$ cat src/rtl/sar_capture_pkg.sv
// Shared types and constants for the SAR ADC sample-capture block.
// Latency: n/a (types and constants only).
// Backpressure: n/a.
package sar_capture_pkg;

  // Capture FSM: ARMED waits for EOC low so a conversion already in flight
  // when capture is enabled is never taken half-way through.
  typedef enum logic [1:0] {
    IDLE  = 2'd0,
    ARMED = 2'd1,
    RUN   = 2'd2
  } cap_state_e;

  // Number of captured codes folded into one word by the optional averager.
  localparam int AVG_LEN = 4;

endpackage

$ cat src/rtl/sar_sync_fifo.sv
// Synchronous first-word-fall-through FIFO holding captured ADC codes.
// Latency: a pushed word is visible on o_rdata the cycle after the push edge.
// Backpressure: a push is refused when full unless a pop happens on the same edge.
// Ports:
//   i_clk, i_rst_n      clock, synchronous active-low reset (clears pointers)
//   i_push, i_wdata     write request and data
//   i_pop               read request (ignored when empty)
//   o_rdata             head entry, 0 while empty
//   o_full, o_empty     occupancy flags
//   o_level             current occupancy, 0..DEPTH
module sar_sync_fifo #(
  parameter int WIDTH = 4,
  parameter int DEPTH = 8
) (
  input  logic                     i_clk,
  input  logic                     i_rst_n,
  input  logic                     i_push,
  input  logic [WIDTH-1:0]         i_wdata,
  input  logic                     i_pop,
  output logic [WIDTH-1:0]         o_rdata,
  output logic                     o_full,
  output logic                     o_empty,
  output logic [$clog2(DEPTH):0]   o_level
);

  localparam int AW = $clog2(DEPTH);
  localparam logic [AW:0] PTR_ONE = {{AW{1'b0}}, 1'b1};

  logic [WIDTH-1:0] r_mem [DEPTH];
  logic [AW:0]      r_wr_ptr;
  logic [AW:0]      r_rd_ptr;
  logic             w_pop_en;
  logic             w_push_en;

  // Pointers carry one extra wrap bit: equal pointers mean empty, equal
  // index with differing wrap bit means full.
  assign o_empty   = (r_wr_ptr == r_rd_ptr);
  assign o_full    = (r_wr_ptr[AW] != r_rd_ptr[AW]) &&
                     (r_wr_ptr[AW-1:0] == r_rd_ptr[AW-1:0]);
  assign o_level   = r_wr_ptr - r_rd_ptr;
  assign w_pop_en  = i_pop & ~o_empty;
  // A pop on the same edge frees the slot, so a full FIFO can still accept.
  assign w_push_en = i_push & (~o_full | w_pop_en);
  assign o_rdata   = o_empty ? '0 : r_mem[r_rd_ptr[AW-1:0]];

  always_ff @(posedge i_clk) begin
    if (!i_rst_n) begin
      r_wr_ptr <= '0;
      r_rd_ptr <= '0;
    end else begin
      if (w_push_en) r_wr_ptr <= r_wr_ptr + PTR_ONE;
      if (w_pop_en)  r_rd_ptr <= r_rd_ptr + PTR_ONE;
    end
  end

  // Storage needs no reset: entries are only observable once written.
  always_ff @(posedge i_clk) begin
    if (w_push_en) r_mem[r_wr_ptr[AW-1:0]] <= i_wdata;
  end

endmodule

$ cat src/rtl/sar_sample_capture.sv
// Captures one SAR ADC code per EOC rising edge into a FIFO and streams it out (optional 4-sample averaging under SAR_CAPTURE_AVG_EN).
// Latency: code appears on m_data/m_valid one cycle after the EOC rising-edge capture.
// Backpressure: m_ready low lets the FIFO fill; a capture arriving when full with no pop is dropped and sets sticky overflow.
// Ports:
//   clk, rst_n               clock, synchronous active-low reset
//   enable                   capture enable (FIFO stays drainable when low)
//   adc_data, adc_eoc        ADC code and end-of-conversion
//   m_data, m_valid, m_ready output stream, transfer on m_valid & m_ready
//   level                    FIFO occupancy
//   overflow, clear_ovf      sticky drop flag and its clear (a new drop wins)
//   sample_count             words accepted into the FIFO since reset, wraps
module sar_sample_capture #(
  parameter int NUM_BITS   = 4,
  parameter int FIFO_DEPTH = 8,
  parameter int CNT_W      = 16
) (
  input  logic                          clk,
  input  logic                          rst_n,
  input  logic                          enable,
  input  logic [NUM_BITS-1:0]           adc_data,
  input  logic                          adc_eoc,
  output logic [NUM_BITS-1:0]           m_data,
  output logic                          m_valid,
  input  logic                          m_ready,
  output logic [$clog2(FIFO_DEPTH):0]   level,
  output logic                          overflow,
  input  logic                          clear_ovf,
  output logic [CNT_W-1:0]              sample_count
);

  import sar_capture_pkg::*;

  logic                r_eoc_q;
  cap_state_e          r_state;
  cap_state_e          w_state_nxt;
  logic                w_rise;
  logic                w_cap;
  logic                w_push_req;
  logic [NUM_BITS-1:0] w_push_dat;
  logic                w_full;
  logic                w_empty;
  logic                w_pop;
  logic                w_drop;
  logic                r_ovf;
  logic [CNT_W-1:0]    r_count;

  // A long EOC pulse yields a single capture: only its rising edge counts.
  assign w_rise = adc_eoc & ~r_eoc_q;
  assign w_cap  = (r_state == RUN) & w_rise;

  always_comb begin
    w_state_nxt = r_state;
    case (r_state)
      IDLE:    if (enable) w_state_nxt = ARMED;
      ARMED: begin
        if (!enable)       w_state_nxt = IDLE;
        else if (!adc_eoc) w_state_nxt = RUN;
      end
      RUN:     if (!enable) w_state_nxt = IDLE;
      default: w_state_nxt = IDLE;
    endcase
  end

`ifdef SAR_CAPTURE_AVG_EN
  logic [NUM_BITS+1:0] r_acc;
  logic [NUM_BITS+1:0] w_sum;
  logic [1:0]          r_avg_cnt;
  logic                w_avg_last;

  // The 4th code is added combinationally so the average is pushed on the
  // same edge it is captured.
  assign w_sum      = r_acc + {2'b00, adc_data};
  assign w_avg_last = (r_avg_cnt == 2'(AVG_LEN - 1));
  assign w_push_req = w_cap & enable & w_avg_last;
  assign w_push_dat = w_sum[NUM_BITS+1:2];

  always_ff @(posedge clk) begin
    if (!rst_n || !enable) begin
      r_acc     <= '0;
      r_avg_cnt <= '0;
    end else if (w_cap) begin
      if (w_avg_last) begin
        r_acc     <= '0;
        r_avg_cnt <= '0;
      end else begin
        r_acc     <= w_sum;
        r_avg_cnt <= r_avg_cnt + 2'd1;
      end
    end
  end
`else
  assign w_push_req = w_cap;
  assign w_push_dat = adc_data;
`endif

  assign m_valid = ~w_empty;
  assign w_pop   = ~w_empty & m_ready;
  assign w_drop  = w_push_req & w_full & ~w_pop;

  sar_sync_fifo #(
    .WIDTH (NUM_BITS),
    .DEPTH (FIFO_DEPTH)
  ) u_fifo (
    .i_clk   (clk),
    .i_rst_n (rst_n),
    .i_push  (w_push_req),
    .i_wdata (w_push_dat),
    .i_pop   (w_pop),
    .o_rdata (m_data),
    .o_full  (w_full),
    .o_empty (w_empty),
    .o_level (level)
  );

  always_ff @(posedge clk) begin
    if (!rst_n) begin
      r_eoc_q <= 1'b0;
      r_state <= IDLE;
      r_ovf   <= 1'b0;
      r_count <= '0;
    end else begin
      r_eoc_q <= adc_eoc;
      r_state <= w_state_nxt;
      // A drop on the same edge as a clear keeps the flag set.
      if (w_drop)         r_ovf <= 1'b1;
      else if (clear_ovf) r_ovf <= 1'b0;
      if (w_push_req && !w_drop) r_count <= r_count + CNT_W'(1);
    end
  end

  assign overflow     = r_ovf;
  assign sample_count = r_count;

endmodule

$ cat config.mk
export PLATFORM = asap7
export DESIGN_NAME = sar_sample_capture
export DESIGN_NICKNAME = d
export VERILOG_FILES = /design/src/rtl/sar_capture_pkg.sv /design/src/rtl/sar_sync_fifo.sv /design/src/rtl/sar_sample_capture.sv
export SDC_FILE = /design/constraint.sdc
export NUM_CORES = 1
export LEC_CHECK = 0
export BUFFER_PORTS_ARGS = -buffer_cell BUFx2_ASAP7_75t_R
export CORE_UTILIZATION = 54
export CORNER = WC
export DETAILED_ROUTE_END_ITERATION = 7
export PLACE_DENSITY = 0.75
export SKIP_CTS_REPAIR_TIMING = 1
export SYNTH_ARGS = -nofsm -noshare
export SYNTH_HDL_FRONTEND = slang
export SYNTH_HIERARCHICAL = 1
export SYNTH_MINIMUM_KEEP_SIZE = 0
export SYNTH_SLANG_ARGS = --single-unit
$ cat constraint.sdc
# times in ps, capacitances in fF
create_clock -name clk -period 572 [get_ports clk]
set_input_delay 114.4 -clock clk [delete_from_list [all_inputs] [get_ports clk]]
set_output_delay 114.4 -clock clk [all_outputs]
set_load 10 [all_outputs]
==> impl_results.md, run 1 <==
* GPL Wtd Cong at 0.565
* Sw frac at 24.0%
* Total GRT Usage at 7.94%
* H-tree depth at 3
* Peak VDD IR at 0.930 mV
* FP Rows at 35
* Placed inst area at 50.3 sq um
* Setup Crit Path Kind: register to output pin
* DP Wirelength at 630 um
* Routed WL per cell at 1.77 um
* M4 wire len at 78 um
* Clock power share at 32.7%
* CP required at 458 ps
* Vias at 3354
* Power per cell area at 3280 nW/um^2
* Syn Inst Count at 396
* Grt ovf at 0
* Min-Delay Path Depth at 2
* Internal at 0.000130 W
* Post-synth top area share at 37.4%
* Core area at 89.8 sq um
* Most frequent cells in the layout: 64 x INVx1, 62 x DFFHQNx1, 50 x BUFx2, 31 x AO32x1, 24 x OA211x2
* Post-synthesis sequential area ratio at 37.4%
* Syn Area/Cell at 0.124 sq um
* DRT Pass-1 Iters at 4
* Clk pin slew, worst setup/hold paths at 49 ps
* Antenna fix cells at 0
* Final hold violations at 0
* Worst setup EP type: output pin
* Top-Level Pins at 36
* Max-Cap Viols at 0
* Status: finished with violations
* Final ANT Viol Nets at 0
* Vias in the first global route at 3102
* Fin Hold WS at 49.2 ps
* Tcrit/Tclk final at 101%
* CP arrival at 462 ps
* RSZ-0062 raised after global routing: yes
* Seq cells post-synth at 63
* WL M2 at 332 um
* Clock sink total at 63
* Initial Util at 54.7%
* R2R cell count at 10
* Setup Skew at 8.81 ps
* Finished Cell Area at 52.5 sq um
* Area delta synth->final at 7.01%
* Lkg Pwr at 745 nW
* Die footprint at 133 sq um
* Mapped Nets at 408
* Warnings, synthesis at 33
* Final WL at 856 um
* Fmax at 1.74 GHz
* Failing checks: setup timing
* Predominant post-synthesis flop cell: DFFHQNx1
* Worst Tran Pin Value at 172 ps
* Async SR Flop Fraction at 0%
* Routed wl M3 at 416 um
* Clock Tree Root: BUFx2
* CTS max path bufs at 2
* PortBufs at 35
* CTS tree: done
* Part of the power in registers at 61.1%
* Most common cell after layout, fill and taps aside: INVx1
* Vias/cell at 6.94
* Final worst setup slack at -4.06 ps
* Netlist Area Pre-Place at 49.1 sq um
* 1st-iter DRT viols at 104
* Fin. max-slew vios at 0
* Setup violations, final at 5
* Fin nets at 421
* Layout cell share with drive strength beyond 1 at 35.8%
* Synth area leaders: DFFHQNx1 37%, AO32x1 7.4%, INVx1 6.0%
* Slew margin rel. at 46.2%
* Largest fanout on the critical path at 5
* CTS buffer count at 9
* Netlist cell types at 35
* Sw Pwr at 0.0000413 W
* Critical path launch point type: register
* Die width at 11.5 um
* Synth area leader: DFFHQNx1
* Pre-CTS WS at 26.4 ps
* Combinational share of power at 6.2%
* Largest net degree at the start of global routing at 38
* Tightest Hold Check Type: primary input to register
* DRC errors left at 0
* Worst skew pair latency at 95 ps
* Fin crit period at 576 ps
* First-pass GRT wire length at 1.38 mm
* Die Ht at 11.5 um
==> per-stage QoR <==
stage / utilization (%) / power [W] / TNS, ps / cells
after floorplan: - / 0.000120 / -510 / 396
after global placement: 56.0 / 0.000120 / 0 / 462
after detailed placement: 56.0 / 0.000120 / 0 / 462
after CTS: 57.3 / 0.000172 / -322 / 477
after global routing: 58.5 / 0.000176 / -99.3 / 483
final: 58.5 / 0.000172 / -11.8 / 483
==> layer usage <==
metal | share of wire, % | up-vias | track usage [%]
M1 | - | 1344 | -
M2 | 39 | 1769 | 17.9
M3 | 49 | 200 | 15.4
M4 | 9.1 | 39 | 2.69
M5 | 3.2 | 2 | 2.88
M6 | 0 | 0 | 0
M7 | 0 | - | 0
==> registers in the layout, summed over array words and instances (netlist names), named ones only <==
| signal | count |
|---|---|
| overflow | 1 |
| r_eoc_q | 1 |
| r_state | 2 |
| sample_count | 16 |
| u_fifo/r_mem | 32 |
| u_fifo/r_rd_ptr | 4 |
| u_fifo/r_wr_ptr | 4 |
==> path summary, 6_finish.rpt <==
kind	from	slack (ps)	end
worst min-delay path	adc_eoc	49	r_eoc_q$_SDFF_PN0_
worst max-delay path	u_fifo/r_rd_ptr[0]$_SDFFE_PN0P_	-4	m_data[0]
worst min register to register	u_fifo/r_mem[1][1]$_DFFE_PP_	79	u_fifo/r_mem[1][1]$_DFFE_PP_
worst max register to register	u_fifo/r_rd_ptr[0]$_SDFFE_PN0P_	9	u_fifo/r_mem[4][1]$_DFFE_PP_
==> cell families after synthesis <==
kind of cell | Yosys count | share of synthesized area, %
AOI/OAI and AO/OA | 80 | 18.6
xor gates and xnor gates | 12 | 3.98
adders and majority gates | 2 | 0.832
buffers and inverters | 120 | 16.2
DFF | 63 | 37.4
and+or+nand+nor | 119 | 23.0
==> power by group through the flow <==
stage	Clock [W]	Combinational [W]	Sequential, W
2_1_floorplan	0	0.0000101	0.000110
3_3_place_gp	0	0.0000103	0.000110
3_5_place_dp	0	0.0000104	0.000110
4_1_cts	0.0000567	0.0000104	0.000105
5_1_grt	0.0000598	0.0000112	0.000105
6_report	0.0000562	0.0000106	0.000105
==> worst max-delay path, stage by stage, from the launching register on <==
cell      delay (ps)
DFFHQNx1         108
XNOR2x1           53
INVx3             20
OR4x1             79
BUFx6f            43
AND3x1            27
BUFx6f            35
==> area by class of cell <==
cell class              count  area (sq um)
flip-flops and latches     63          18.4
inverters                  71          3.37
multi-input cells         213          23.1
clock inverters             3         0.219
repair buffers             51          4.43
well taps                  70          2.04
clock buffers              12         0.962
fillers                   486          37.3
==> cell usage after synthesis, types with 3 or more instances <==
master    number
AND2x2        24
AND3x1        22
AND4x1         3
AO21x1        12
AO32x1        31
BUFx12f        3
BUFx2         15
BUFx3         28
BUFx6f         3
DFFHQNx1      63
INVx1         67
INVx2          3
NAND2x1       22
NOR2x1         8
OA211x2       24
OA21x2         3
OAI21x1        5
OR2x2          3
OR3x1         18
OR4x1          7
OR5x1          4
XNOR2x2        7
XOR2x2         3
(Power assumes the default switching activity.)
==> run 2, diff against run 1 <==
- clock period: 572 -> 490 ps (I/O delays scaled with it)
==> run 2 against run 1 <==
The flow still finishes with violations (setup timing). Non-clock buffer count grew 33. Core utilization rose by 5.0 points. Clock power rose by 78%. Power is 37% higher. Die area is the same. Critical path depth is 1 higher. Wire length rose by 9.8%. Sequential share of layout area shrank 2.7 points. Sequential power up 17%. Sequential cell count stayed put. Worst hold slack worse by 22 ps. Final cell count up 7.2%. Critical endpoint is now level[2]. Largest power group unchanged.
==> impl_results.md, run 2 (synthesis results as in run 1) <==
* Largest fanout on the critical path at 2
* Top-Level Pins at 36
* Grt M3 use at 16.1%
* Setup Crit Path Kind: register to output pin
* Grt ovf at 0
* Failing checks: setup timing
* DRT Pass-1 Iters at 4
* Fin Hold WS at 27.7 ps
* Vias/cell at 6.92
* Power per cell area at 4130 nW/um^2
* DRC errors left at 0
* Die footprint at 133 sq um
* Most common cell after layout, fill and taps aside: BUFx2
* Peak VDD IR at 1.21 mV
* Final ANT Viol Nets at 0
* Setup Skew at 9.26 ps
* DP Wirelength at 654 um
* Clk pin slew, worst setup/hold paths at 54 ps
* First-pass GRT wire length at 1.45 mm
* Final hold violations at 0
* FP Rows at 35
* Critical path launch point type: register
* Worst setup EP type: output pin
* CTS max path bufs at 2
* GPL Wtd Cong at 0.571
* Vias in the first global route at 3173
* Core area at 89.8 sq um
* Grt peak-use layer: M2
* Max-Cap Viols at 0
* Clock sink total at 63
* Initial Util at 54.7%
* Slew margin rel. at 44.6%
* Fin nets at 455
* Max FFs per register at 32
* Lkg Pwr at 871 nW
* Area delta synth->final at 16.1%
* Status: finished with violations
* Final WL at 940 um
* Tightest Hold Check Type: primary input to register
* Most frequent cells in the layout: 65 x BUFx2, 64 x INVx1, 62 x DFFHQNx1, 31 x AO32x1, 24 x OA211x2
* Final worst setup slack at -70.4 ps
* Routed WL per cell at 1.81 um
* CP required at 392 ps
* Pre-CTS WS at -30.1 ps
* 1st-iter DRT viols at 106
* Placed inst area at 52.5 sq um
* Worst Tran Pin Value at 177 ps
* GR M2 Demand/Resource at 19.4%
* Fin. max-slew vios at 0
* Grt M4 use at 2.54%
* Largest net degree at the start of global routing at 36
* Fin crit period at 560 ps
* CTS buffer count at 9
* Antenna fix cells at 0
* CTS tree: done
* Total GRT Usage at 8.37%
* RSZ-0062 raised after global routing: yes
* H-tree depth at 3
* Setup violations, final at 56
* Tcrit/Tclk final at 114%
* Vias at 3584
* Finished Cell Area at 57.0 sq um
* CP arrival at 462 ps
* Die width at 11.5 um
* Worst skew pair latency at 98 ps
* Layout cell share with drive strength beyond 1 at 40.8%
* Clock Tree Root: BUFx2
* Die Ht at 11.5 um
* PortBufs at 35
* Fmax at 1.78 GHz
==> run 2: changes by cell type in the layout (fill, tap and decap cells not counted), moves of 2 or more <==
| cell | before | now |
|---|---|---|
| BUFx2 | 50 | 65 |
| BUFx3 | 1 | 13 |
| BUFx12f | 0 | 4 |
| BUFx10 | 0 | 3 |
| BUFx6f | 9 | 11 |
==> run 2: final timing paths <==
path | slack [ps] | endpoint | cells after the start | from
setup / recovery | -70 | level[2] | 7 | u_fifo/r_rd_ptr[0]$_SDFFE_PN0P_
hold / removal | 28 | r_eoc_q$_SDFF_PN0_ | 2 | adc_eoc
setup reg to reg | -59 | u_fifo/r_mem[5][0]$_DFFE_PP_ | 11 | u_fifo/r_wr_ptr[0]$_SDFFE_PN0P_
hold reg to reg | 84 | u_fifo/r_mem[1][1]$_DFFE_PP_ | 1 | u_fifo/r_mem[1][1]$_DFFE_PP_
==> run 2: metal layers <==
metal  vias up  routed length (um)  part of all wire, %
M1        1416                   -                    -
M2        1896                 362                   39
M3         241                 452                   48
M4          31                 101                   11
M5           0                  24                  2.6
M6           0                   0                    0
M7           -                   0                    0
==> run 2: cell type report <==
cell class | count | area (sq um)
well taps | 70 | 2.04
fillers | 474 | 32.8
multi-input cells | 214 | 23.3
clock buffers | 14 | 1.78
inverters | 71 | 3.38
flip-flops and latches | 63 | 18.4
repair buffers | 84 | 7.92
clock inverters | 2 | 0.175
==> run 2: power by group <==
group | switching (W) | internal [W] | leakage, nW | total (W)
Sequential | 0.00000120 | 0.000122 | 161 | 0.000123
Clock | 0.0000461 | 0.0000537 | 34.9 | 0.0000999
Combinational | 0.00000523 | 0.00000673 | 676 | 0.0000126
==> run 2: worst max-delay path: stages (launching register included) <==
cell and delay [ps]:
DFFHQNx1 98, BUFx3 37, INVx2 12, AND2x4 28, FAx1 46, FAx1 77, INVx1 27, BUFx6f 38
==> run 2: per-stage QoR <==
step	power (W)	utilization (%)	instances	TNS [ps]
finish	0.000235	63.4	518	-2167
global route	0.000240	63.4	518	-2813
detailed placement	0.000140	58.5	490	-581
floorplan	0.000140	-	396	-4200
CTS	0.000235	60.6	506	-1700
global placement	0.000140	58.5	490	-327
==> run 3, diff against run 2 <==
- TNS_END_PERCENT: unset -> 50
==> run 3 against run 2 <==
The run still ends with setup timing unresolved. First-iteration DRC count decreased by 24%. Die area unchanged. Fmax increased by 1.3%. Design area decreased by 0.36%. Sequential share of layout area increased by 0.12 points. Final cell count decreased by 0.77%. Clock-buffer cell count unchanged. Core utilization decreased by 0.23 points. Largest cell class unchanged. Combinational power increased by 3%. Global-route usage decreased by 0.14 points. Wire length decreased by 1.4%. Via count decreased by 2.0%.
==> impl_results.md, run 3 (synthesis results as in run 1) <==
* Setup Skew at 9.37 ps
* Final worst setup slack at -63.4 ps
* Lkg Pwr at 875 nW
* Fin. max-slew vios at 0
* Area delta synth->final at 15.7%
* Final WL at 927 um
* CP arrival at 455 ps
* Worst skew pair latency at 95 ps
* First-pass GRT wire length at 1.43 mm
* Power per cell area at 4250 nW/um^2
* Fillcell total at 452
* Status: finished with violations
* Clock sink total at 63
* Worst setup EP type: output pin
* Final ANT Viol Nets at 0
* Die Ht at 11.5 um
* PortBufs at 35
* RSZ-0062 raised after global routing: yes
* Top-Level Pins at 36
* H-tree depth at 3
* Max-Cap Viols at 0
* Layout cell share with drive strength beyond 1 at 40.1%
* GPL Wtd Cong at 0.557
* Fmax at 1.81 GHz
* Layout Cells excl Fill at 514
* Dpl cells at 485
* Max FFs per register at 32
* Critical path launch point type: register
* Routed WL per cell at 1.80 um
* CTS tree: done
* Initial Util at 54.7%
* Setup violations, final at 57
* CTS max path bufs at 2
* Clock Tree Root: BUFx2
* 1st-iter DRT viols at 81
* Slew margin rel. at 42.9%
* Peak VDD IR at 1.54 mV
* Vias/cell at 6.83
* Grt ovf at 0
* Finished Core Util at 63.2%
* Die width at 11.5 um
* Largest fanout on the critical path at 3
* Clk pin slew, worst setup/hold paths at 53 ps
* Failing checks: setup timing
* Vias in the first global route at 3174
* Final hold violations at 0
* Tightest Hold Check Type: primary input to register
* DRT Pass-1 Iters at 6
* Fin nets at 451
* Largest net degree at the start of global routing at 36
* Setup Crit Path Kind: register to output pin
* Fin crit period at 553 ps
* DRC errors left at 0
* Total GRT Usage at 8.23%
* Die footprint at 133 sq um
* FP Rows at 35
* CP required at 392 ps
* Vias at 3513
* DP Wirelength at 642 um
* Tcrit/Tclk final at 113%
* Most frequent cells in the layout: 65 x BUFx2, 64 x INVx1, 62 x DFFHQNx1, 31 x AO32x1, 24 x OA211x2
* Core area at 89.8 sq um
* Antenna fix cells at 0
* Worst Tran Pin Value at 183 ps
* Most common cell after layout, fill and taps aside: BUFx2
* CTS buffer count at 9
==> run 3: cell types whose count changed in the layout (fill, tap and decap cells not counted), sizes merged <==
cell,delta
OR5,-1
BUF,-3
==> run 3: worst paths after layout <==
| kind | end | start | cells past startpoint | slack [ps] |
|---|---|---|---|---|
| worst max-delay path | level[3] | u_fifo/r_rd_ptr[0]$_SDFFE_PN0P_ | 7 | -63 |
| worst min register to register | u_fifo/r_mem[1][1]$_DFFE_PP_ | u_fifo/r_mem[1][1]$_DFFE_PP_ | 1 | 80 |
| worst max register to register | sample_count[14]$_SDFFE_PN0P_ | u_fifo/r_wr_ptr[0]$_SDFFE_PN0P_ | 11 | -51 |
| worst min-delay path | r_eoc_q$_SDFF_PN0_ | adc_eoc | 2 | 31 |
==> run 3: routing by layer <==
layer / vias up / wire length (um) / global-route usage, % / share of wire [%]
M1: 1404 / - / - / -
M2: 1836 / 341 / 18.6 / 37
M3: 229 / 467 / 16.3 / 50
M4: 42 / 90 / 2.66 / 9.7
M5: 2 / 26 / 2.63 / 2.8
M6: 0 / 0 / 0 / 0
M7: - / 0 / 0 / 0
==> run 3: layout make-up <==
class	count	area, sq um	area share [%]
Clock inverter	2	0.146	0.257
Clock buffer	14	1.97	3.47
Sequential cell	63	18.4	32.4
Inverter	71	3.38	5.96
Timing Repair Buffer	81	7.79	13.7
Multi-Input combinational cell	213	23.1	40.6
Tap cell	70	2.04	3.60
==> run 3: report_power, final <==
part	internal, W	switching, W	total, W
clock network	0.0000602	0.0000453	0.000106
logic	0.00000683	0.00000546	0.0000130
registers	0.000122	0.00000114	0.000123
total	0.000189	0.0000520	0.000241
==> run 3: critical path, stage by stage (launching register included) <==
cell and delay (ps):
DFFHQNx1 98, BUFx3 41, INVx2 14, AND2x4 28, FAx1 32, FAx1 45
XNOR2x2 65, BUFx6f 35
==> run 3: per-stage QoR <==
| step | setup TNS, ps | hold WS, ps | total power, W | instance area [sq um] | setup slack (ps) |
|---|---|---|---|---|---|
| 2_1_floorplan | -4201 | 75.9 | 0.000140 | 49.8 | -120 |
| 3_3_place_gp | -8.83 | 79.0 | 0.000140 | 52.1 | -1.40 |
| 3_5_place_dp | -109 | 79.6 | 0.000141 | 52.1 | -6.35 |
| 4_1_cts | -1126 | 27.7 | 0.000241 | 54.2 | -113 |
| 5_1_grt | -2822 | 23.0 | 0.000246 | 56.8 | -85.7 |
| 6_report | -1938 | 30.9 | 0.000241 | 56.8 | -63.4 |
